### config.mk
export PLATFORM = asap7
export DESIGN_NAME = memo_elastic_pipe
export DESIGN_NICKNAME = d
export VERILOG_FILES = /design/src/rtl/memo_pipe_pkg.sv /design/src/rtl/memo_pipe_stage.sv /design/src/rtl/memo_elastic_pipe.sv
export SDC_FILE = /design/constraint.sdc
export NUM_CORES = 1
export LEC_CHECK = 0
export ABC_AREA = 1
export BUFFER_PORTS_ARGS = -buffer_cell BUFx2_ASAP7_75t_R
export CAP_MARGIN = 20
export CORE_UTILIZATION = 55
export CORNER = TC
export CTS_BUF_LIST = BUFx4_ASAP7_75t_R
export DETAILED_ROUTE_END_ITERATION = 8
export GPL_TIMING_DRIVEN = 0
export PLACE_DENSITY = 0.79
export SLEW_MARGIN = 20
export SYNTH_ARGS = -nofsm -noshare
export SYNTH_HDL_FRONTEND = slang
export SYNTH_SLANG_ARGS = --single-unit
### constraint.sdc
# times in ps, capacitances in fF
create_clock -name clk -period 334 [get_ports clk]
set_clock_uncertainty 10 [all_clocks]
set_input_delay 100.2 -clock clk [delete_from_list [all_inputs] [get_ports clk]]
set_output_delay 100.2 -clock clk [all_outputs]
set_load 2 [all_outputs]
### src/rtl/memo_pipe_pkg.sv
// Shared types and helpers for the memo elastic pipeline.
// Holds the flush FSM state encoding and the lane extension function used by the accumulators.
package memo_pipe_pkg;

    typedef enum logic [1:0] {
        IDLE  = 2'd0,
        RUN   = 2'd1,
        DRAIN = 2'd2,
        DONE  = 2'd3
    } memo_state_e;

    // Extends the low 'width' bits of v to 64 bits; callers truncate to their accumulator width.
    function automatic logic [63:0] lane_ext(input logic [63:0] v, input int width, input bit signed_flag);
        logic [63:0] hi_mask;
        hi_mask = ~64'd0 << width;
        if (signed_flag && v[6'(width - 1)]) begin
            return v | hi_mask;
        end
        return v & ~hi_mask;
    endfunction

endpackage

### src/rtl/memo_pipe_stage.sv
// One slot of the elastic pipeline: a valid bit plus a data word.
// The slot takes d_valid/d whenever load is high and otherwise holds its contents.
module memo_pipe_stage #(
    parameter int W = 16
) (
    input  logic         clk,
    input  logic         rst,
    input  logic         load,
    input  logic         d_valid,
    input  logic [W-1:0] d,
    output logic         valid,
    output logic [W-1:0] q
);

    always_ff @(posedge clk or posedge rst) begin
        if (rst) begin
            valid <= 1'b0;
            q     <= '0;
        end else if (load) begin
            valid <= d_valid;
            q     <= d;
        end
    end

endmodule

### src/rtl/memo_elastic_pipe.sv
// Multi-lane elastic pipeline with bubble-collapsing stages, per-lane accumulators and a flush FSM.
// Handshake: a beat moves across an interface in a cycle where valid and ready are both 1 at posedge clk.
module memo_elastic_pipe
    import memo_pipe_pkg::*;
#(
    parameter int WIDTH       = 8,
    parameter int CHANNELS    = 2,
    parameter int DEPTH       = 3,
    parameter int SIGNED_MODE = 1,
    parameter int ACC_W       = 16
) (
    input  logic                      clk,
    input  logic                      rst,
    input  logic                      in_valid,
    output logic                      in_ready,
    input  logic [CHANNELS*WIDTH-1:0] in_data,
    input  logic [CHANNELS-1:0]       in_chan_en,
    output logic                      out_valid,
    input  logic                      out_ready,
    output logic [CHANNELS*WIDTH-1:0] out_data,
    output logic [CHANNELS*ACC_W-1:0] acc,
    input  logic                      flush,
    output logic                      flush_done,
    output logic                      busy
);

    localparam int DW = CHANNELS * WIDTH;

    memo_state_e state, state_nxt;

    logic [DEPTH-1:0] stg_valid;
    logic [DEPTH-1:0] adv;
    logic [DEPTH-1:0] src_valid;
    logic [DEPTH-1:0] nxt_valid;
    logic [DW-1:0]    stg_data [DEPTH];
    logic [DW-1:0]    src_data [DEPTH];
    logic [DW-1:0]    masked_data;
    logic             accept;
    logic             pipe_empty_next;

    always_comb begin
        masked_data = in_data;
        for (int c = 0; c < CHANNELS; c++) begin
            if (!in_chan_en[c]) begin
                masked_data[c*WIDTH +: WIDTH] = '0;
            end
        end
    end

    // A stage advances when it is empty or its successor can take its beat this cycle.
    always_comb begin
        adv[DEPTH-1] = ~stg_valid[DEPTH-1] | out_ready;
        for (int k = DEPTH - 2; k >= 0; k--) begin
            adv[k] = ~stg_valid[k] | adv[k+1] | ~stg_valid[k+1];
        end
    end

    assign in_ready = adv[0] & ~flush & (state != DRAIN) & ~rst;
    assign accept   = in_valid & in_ready;

    always_comb begin
        src_valid[0] = accept;
        src_data[0]  = masked_data;
        for (int k = 1; k < DEPTH; k++) begin
            src_valid[k] = stg_valid[k-1];
            src_data[k]  = stg_data[k-1];
        end
        for (int k = 0; k < DEPTH; k++) begin
            nxt_valid[k] = adv[k] ? src_valid[k] : stg_valid[k];
        end
        pipe_empty_next = ~|nxt_valid;
    end

    for (genvar k = 0; k < DEPTH; k++) begin : g_stage
        memo_pipe_stage #(.W(DW)) u_stage (
            .clk     (clk),
            .rst     (rst),
            .load    (adv[k]),
            .d_valid (src_valid[k]),
            .d       (src_data[k]),
            .valid   (stg_valid[k]),
            .q       (stg_data[k])
        );
    end

    assign out_valid = stg_valid[DEPTH-1];
    assign out_data  = stg_data[DEPTH-1];

    always_ff @(posedge clk or posedge rst) begin
        if (rst) begin
            state <= IDLE;
        end else begin
            state <= state_nxt;
        end
    end

    // DRAIN completes on the edge that leaves every stage empty.
    always_comb begin
        state_nxt = state;
        case (state)
            IDLE: begin
                if (flush) begin
                    state_nxt = DRAIN;
                end else if (accept) begin
                    state_nxt = RUN;
                end
            end
            RUN: begin
                if (flush) begin
                    state_nxt = DRAIN;
                end else if (!accept && pipe_empty_next) begin
                    state_nxt = IDLE;
                end
            end
            DRAIN: begin
                if (pipe_empty_next) begin
                    state_nxt = DONE;
                end
            end
            DONE: begin
                state_nxt = IDLE;
            end
            default: begin
                state_nxt = IDLE;
            end
        endcase
    end

    assign flush_done = (state == DONE);
    assign busy       = (state != IDLE);

    for (genvar c = 0; c < CHANNELS; c++) begin : g_acc
        logic [ACC_W-1:0] acc_r;

        always_ff @(posedge clk or posedge rst) begin
            if (rst) begin
                acc_r <= '0;
            end else if (out_valid && out_ready) begin
                acc_r <= acc_r + ACC_W'(lane_ext(64'(out_data[c*WIDTH +: WIDTH]), WIDTH, SIGNED_MODE != 0));
            end
        end

        assign acc[c*ACC_W +: ACC_W] = acc_r;
    end

endmodule

==> results of run 1 <==
-- power by group through the flow --
| stage | combinational [mW] | clock [mW] | sequential (mW) |
|---|---|---|---|
| 2_1_floorplan | 0.879 | 0 | 0.435 |
| 3_3_place_gp | 1.02 | 0 | 0.444 |
| 3_5_place_dp | 1.03 | 0 | 0.446 |
| 4_1_cts | 1.05 | 0.166 | 0.434 |
| 5_1_grt | 1.12 | 0.174 | 0.439 |
| 6_report | 1.07 | 0.163 | 0.432 |
-- state kept, by name, indices dropped and copies added (netlist names) --
| name | flops |
|---|---|
| g_acc.acc_r | 32 |
| state | 2 |
| g_stage.u_stage.valid | 3 |
| g_stage.u_stage.q | 48 |
-- path summary, 6_finish.rpt --
check,slack (ps),depth (start not counted),to,startpoint
max,-14,5,in_ready,state[0]
min,44,2,state[1],rst
max reg2reg,12,10,g_acc[1].acc_r[12],g_stage[2].u_stage.q[9]
min reg2reg,58,2,g_stage[1].u_stage.q[13],g_stage[0].u_stage.q[13]
max in group asynchronous,158,4,g_stage[2].u_stage.q[12],rst
min in group clk,47,2,state[1],flush
-- per-stage QoR --
stage                     instances  area [um^2]  setup TNS, ps  hold slack, ps  total power, mW
after floorplan                 774         92.5              0            58.2             1.31
after global placement          940          101          -6168            59.8             1.46
after detailed placement        942          101           -177            59.9             1.48
after CTS                       966          104          -13.5            43.7             1.65
after global routing            975          105          -21.7            41.2             1.73
final                           975          105          -13.9            44.1             1.67
-- repair_timing --
item / 4_1_cts / 5_1_grt
endpoints found under the setup margin: 3 / 9
pin swaps: 1 / 3
setup buffers: 10 / 10
resized for setup: 8 / 9
-- critical path, stage by stage (launching register included) --
cell and delay (ps):
DFFASRHQNx1 71, INVx2 16, NOR2x1 15, OR3x1 37
NOR2x2 15, BUFx6f 17
-- layout make-up --
class / count / area (um^2) / area share
Inverter: 132 / 6.05 / 0.0578
Timing Repair Buffer: 95 / 7.86 / 0.0751
Clock inverter: 4 / 0.321 / 0.00306
Sequential cell: 85 / 32.2 / 0.308
Tie cell: 85 / 3.72 / 0.0355
Multi-Input combinational cell: 449 / 48.4 / 0.462
Clock buffer: 10 / 1.02 / 0.00975
Buffer: 23 / 2.41 / 0.0230
Tap cell: 92 / 2.68 / 0.0256
-- kinds of logic (layout without fill, tap and decap cells) --
group	after synthesis	in the layout	share of synthesized area
AO/OA/AOI/OAI	191	191	0.224
XOR/XNOR	54	54	0.0987
buffers and inverters	155	264	0.0921
flip-flops	85	85	0.363
AND/OR/NAND/NOR	202	202	0.217
other	1	85	0.000493
adder cells (fa/ha/maj)	2	2	0.00460
-- metal layers --
layer / vias to the layer above / part of all wire
M1: 2425 / -
M2: 3365 / 0.36
M3: 303 / 0.51
M4: 53 / 0.099
M5: 0 / 0.028
M6: 0 / 0
M7: - / 0
-- cells in the final DEF (no fill, tap or decap), drive strengths merged, types with 15 or more instances in the layout --
| cell type | count |
|---|---|
| NOR2 | 104 |
| NAND2 | 60 |
| XOR2 | 39 |
| INV | 136 |
| OAI21 | 49 |
| TIEHI | 85 |
| AO21 | 81 |
| AOI21 | 34 |
| AND3 | 17 |
| BUF | 128 |
| XNOR2 | 15 |
| DFFASRHQN | 85 |
| OA21 | 18 |
==> results.py, run 1 <==
metrics = {
    "run_status": {
        "status": "finished, violations left",
        "violations": "setup timing",
    },
    "layout": {
        "post-route-util": 0.667,
        "area_growth_pct": 17.9,
        "drive_gt1_frac": 0.268,
        "antenna_cells": 0,
        "fillers": 835,
        "fin_nets": 905,
    },
    "critical_path": {
        "crit_fanout": 2,
        "cp.required_ps": 224,
        "cp-start-kind": "register",
        "worstPathArrival_ps": 238,
        "crit_path_end_kind": "primary output",
        "critPathKind": "register to primary output",
    },
    "floorplanning": {
        "core_area_um2": 157,
        "dieHeight_um": 14.7,
        "pin_count": 75,
        "die_w_um": 14.7,
        "start_util": 0.566,
        "std_cell_rows": 46,
        "die_area_um2": 216,
    },
    "power_and_ir_drop": {
        "p_seq_frac": 0.260,
        "leakagePower_nw": 71.4,
        "vdd_ir_drop_max_mv": 3.63,
        "p_clk_frac": 0.098,
        "power_switching_uw": 785,
        "power_switching_share": 0.471,
        "p_comb_frac": 0.643,
        "powerDensity_nw_per_um2": 15900,
        "power.internal_uw": 882,
    },
    "detailed_routing": {
        "drt_wl_total_mm": 1.62,
        "dr_wl_m4_um": 160,
        "wl_m3_um": 821,
        "ant_nets": 0,
        "wl_m2_um": 590,
        "first_pass_iters": 4,
        "wire_per_inst_um": 1.66,
        "drc": 0,
        "first_iter_violations": 126,
        "via_count": 6146,
        "vias_per_cell": 6.30,
    },
    "cts": {
        "clk_pin_slew_ps": 26,
        "cts_max_level": 3,
        "cts_root_buf": "BUFx4",
        "numCtsBuffers": 9,
        "cts_tree": "built",
        "clock_sinks": 85,
        "hold_buffers": 0,
        "clockBufferDepth": 2,
        "clock_latency_ps": 65,
    },
    "synthesis": {
        "synth.largest_area_cell": "DFFASRHQNx1",
        "synth_cell_types": 32,
        "yosys_warnings": 1,
        "yosysMostFrequentCell": "INVx1",
        "synth_common_cells": "125 x INVx1, 98 x NOR2x1, 85 x DFFASRHQNx1",
        "ys_seq_area_frac": 0.363,
        "syn_inst": 690,
        "netlist_area_um2": 88.8,
        "async_flop_share": 1.00,
        "ys_seq_elements": 85,
        "syn_area_per_cell_um2": 0.129,
        "synth_flop_cell": "DFFASRHQNx1",
        "synth_top_area_frac": 0.363,
        "ys_top_cells_by_area": "DFFASRHQNx1 36%, NOR2x1 9.7%, AO21x1 8.0%",
    },
    "timing": {
        "setup_violations": 1,
        "max_slew_margin": 0.679,
        "setup_ws_ps": -13.9,
        "fmax_mhz": 2870,
        "maxSlewViolCount": 0,
        "grt_setup_unrepaired": "true",
        "worst_slew_pin_slew_ps": 103,
        "fin_crit_ps": 348,
        "hold_violations": 0,
        "final.period_utilization": 1.04,
    },
    "placement": {
        "dpl.hpwl_mm": 1.31,
        "place_ws_ps": -31.3,
        "portBuffers": 74,
        "gp_congestion": 0.570,
    },
    "global_routing": {
        "grt_pass1_wl_mm": 2.65,
        "grtUsageTotal": 0.0954,
        "grt_util_m2": 0.215,
        "grt_max_degree": 33,
        "grt.overflow.total": 0,
        "grt-busiest-layer": "M2",
        "grt_use_m4": 0.0244,
        "use_m3": 0.197,
        "grt_pass1_vias": 5738,
    },
    "worst_hold_path": {
        "hold_path.class": "input port to async pin",
    },
    "run": {
        "cap_viol_max_count": 0,
    },
}
(Power assumes the default switching activity.)
==> run 2, diff against run 1 <==
Settings changed: CAP_MARGIN 20 to 40, SYNTH_HIERARCHICAL from default to 1, SYNTH_MINIMUM_KEEP_SIZE from default to 0.
==> run 2 against run 1 <==
  * The run still ends with setup timing unresolved
  * Register-to-register slack about the same
  * Die area increased by 6.5%
  * Via count decreased by 0.68%
  * Critical path depth increased by 1
  * Synthesized area increased by 7.6%
  * First-iteration DRC count decreased by 60%
  * Cell count increased by 3.6%
  * Sequential share of layout area decreased by 1.7 points
  * Routed wire length decreased by 2.3%
  * Critical path type is now input port to primary output
==> results.py, run 2 <==
metrics = {
    "global_routing": {
        "grt_max_degree": 36,
        "grt_pass1_wl_mm": 2.68,
        "grtUsageTotal": 0.0893,
        "grt_pass1_vias": 5836,
        "grt.overflow.total": 0,
    },
    "critical_path": {
        "crit_fanout": 35,
        "cp.required_ps": 224,
        "worst_path_max_delay_cell": "OA211x2",
        "slowest_delay_ps": 60,
        "crit_path_end_kind": "primary output",
        "critPathKind": "input port to primary output",
        "crit_path_cell_trace": "BUFx2, INVx5, OA211x2, NAND2x2, INVx3, BUFx6f",
        "cp_num_buf_inv": 4,
        "crit_family": "buffers and inverters",
        "cp-start-kind": "input port",
        "worstPathArrival_ps": 268,
    },
    "timing": {
        "setup_violations": 1,
        "setup_ws_ps": -44.4,
        "fin_crit_ps": 378,
        "grt_setup_unrepaired": "true",
        "final.period_utilization": 1.13,
        "max_slew_margin": 0.558,
        "fmax_mhz": 2640,
        "maxSlewViolCount": 0,
        "worst_slew_pin_slew_ps": 142,
        "hold_violations": 0,
        "hold_ws_ps": 39.5,
    },
    "cts": {
        "cts_root_buf": "BUFx4",
        "hold_buffers": 0,
        "numCtsBuffers": 9,
        "clk_pin_slew_ps": 29,
        "clock_sinks": 85,
        "clockBufferDepth": 2,
        "clock_latency_ps": 66,
        "cts_tree": "built",
        "cts_max_level": 3,
    },
    "layout": {
        "layout.cells.non_filler": 1010,
        "drive_gt1_frac": 0.301,
        "final_cell_mix": "142 x INVx1, 85 x DFFASRHQNx1, 85 x TIEHIx1",
        "regMostFlops": "g_stage.u_stage/q",
        "reg.largest.list": "g_stage.u_stage/q x48, g_acc.acc_r x32, g_stage.u_stage/valid x3",
        "final_common_cell": "INVx1",
        "largest_reg_flops": 48,
        "antenna_cells": 0,
        "fin_nets": 934,
        "finalInstanceArea_um2": 111,
        "area_growth_pct": 16.1,
    },
    "synthesis": {
        "synth_common_cells": "146 x INVx1, 85 x DFFASRHQNx1, 81 x OAI21x1",
        "ys_top_cells_by_area": "DFFASRHQNx1 34%, OAI21x1 9.9%, INVx1 6.7%",
        "synth_flop_cell": "DFFASRHQNx1",
        "syn_area_per_cell_um2": 0.132,
        "synth_top_area_frac": 0.337,
        "ys_seq_elements": 85,
        "yosysMostFrequentCell": "INVx1",
        "yosys_warnings": 35,
        "syn_inst": 723,
        "synth_cell_types": 32,
        "ys_seq_area_frac": 0.337,
        "async_flop_share": 1.00,
        "netlist_area_um2": 95.5,
        "synth.largest_area_cell": "DFFASRHQNx1",
    },
    "floorplanning": {
        "std_cell_rows": 48,
        "start_util": 0.562,
        "core_area_um2": 170,
        "pin_count": 75,
        "die_w_um": 15.2,
        "dieHeight_um": 15.2,
        "die_area_um2": 230,
    },
    "detailed_routing": {
        "maxUsedRoutingLayer": "M5",
        "drc": 0,
        "ant_nets": 0,
        "via_count": 6104,
        "wl_m3_um": 833,
        "wire_per_inst_um": 1.57,
        "first_iter_violations": 50,
        "wl_m2_um": 579,
        "drt_wl_total_mm": 1.58,
        "vias_per_cell": 6.04,
        "dr_wl_m4_um": 124,
        "first_pass_iters": 3,
    },
    "power_and_ir_drop": {
        "power_switching_share": 0.479,
        "p_clk_frac": 0.110,
        "fin_total_pwr_mw": 1.61,
        "powerDensity_nw_per_um2": 14500,
        "leakagePower_nw": 81.4,
        "vdd_ir_drop_max_mv": 4.60,
        "p_seq_frac": 0.276,
        "p_comb_frac": 0.614,
        "power_switching_uw": 771,
        "power.internal_uw": 839,
    },
    "placement": {
        "portBuffers": 74,
        "place_ws_ps": -68.8,
        "placed_cell_area_um2": 107,
        "gp_congestion": 0.563,
        "dpl.hpwl_mm": 1.31,
        "dp.cells": 974,
    },
    "run": {
        "cap_viol_max_count": 0,
    },
    "worst_hold_path": {
        "hold_path.class": "input port to async pin",
    },
    "run_status": {
        "status": "finished, violations left",
        "violations": "setup timing",
    },
}
[run 2: cell types whose count changed in the layout (fill, tap and decap cells not counted), sizes merged, moves of 2 or more]
cell,previous run,this run
NOR2,104,75
NOR3,7,3
BUF,128,125
OA22,3,8
NAND2,60,106
AO22,2,0
OA21,18,12
INV,136,157
AO21,81,21
OAI21,49,81
AND3,17,7
AND2,9,24
AOI21,34,52
NAND3,3,5
[run 2: metrics by stage]
stage / utilization / TNS, ps
after floorplan: - / 0
after global placement: 0.631 / -101
after detailed placement: 0.631 / -108
after CTS: 0.648 / -45.4
after global routing: 0.652 / -55.4
final: 0.652 / -44.4
[run 2: layer usage]
layer	up-vias	GRT usage
M7	-	0
M6	0	0
M5	0	0.0230
M4	48	0.0243
M3	226	0.193
M2	3343	0.192
M1	2487	-
[run 2: power groups by stage]
stage | logic, mW | clock network [mW] | registers [mW]
3_3_place_gp | 0.962 | 0 | 0.451
3_5_place_dp | 0.970 | 0 | 0.453
5_1_grt | 1.04 | 0.188 | 0.452
4_1_cts | 0.988 | 0.179 | 0.444
6_report | 0.989 | 0.177 | 0.444
2_1_floorplan | 0.828 | 0 | 0.439
[run 2: worst paths after layout]
check | start | endpoint | slack (ps) | cells after the start
worst max-delay path | rst | in_ready | -44 | 6
worst min-delay path | rst | g_acc[0].acc_r[5] | 40 | 2
worst max register to register | g_stage[2].u_stage/q[0] | g_acc[0].acc_r[14] | 13 | 11
worst min register to register | g_stage[1].u_stage/q[1] | g_stage[1].u_stage/q[1] | 45 | 1
max in group asynchronous | rst | g_stage[2].u_stage/valid | 216 | 2
min in group clk | g_stage[1].u_stage/q[1] | g_stage[1].u_stage/q[1] | 45 | 1
[run 2: timing repair]
action                                  CTS  global route
gates resized for setup                   5             2
setup buffers                            13             8
pin swaps                                 7             8
endpoints found under the setup margin    4             9
[run 2: cells by family (layout without fill, tap and decap cells)]
logic type,Yosys count,in the layout,synth area share
AO/OA/AOI/OAI,181,181,0.218
XOR/XNOR,54,54,0.0911
adder cells (fa/ha/maj),2,2,0.00427
buffers and inverters,173,283,0.114
flip-flops,85,85,0.337
other,4,85,0.00183
AND/OR/NAND/NOR,224,224,0.233
[run 2: area by class of cell]
type	count	area, um^2
Tap cell	96	2.80
Fill cell	937	59.2
Multi-Input combinational cell	461	52.2
Clock inverter	7	0.831
Inverter	151	6.79
Buffer	21	4.10
Clock buffer	9	0.919
Sequential cell	85	32.2
Timing Repair Buffer	95	7.30
Tie cell	85	3.72
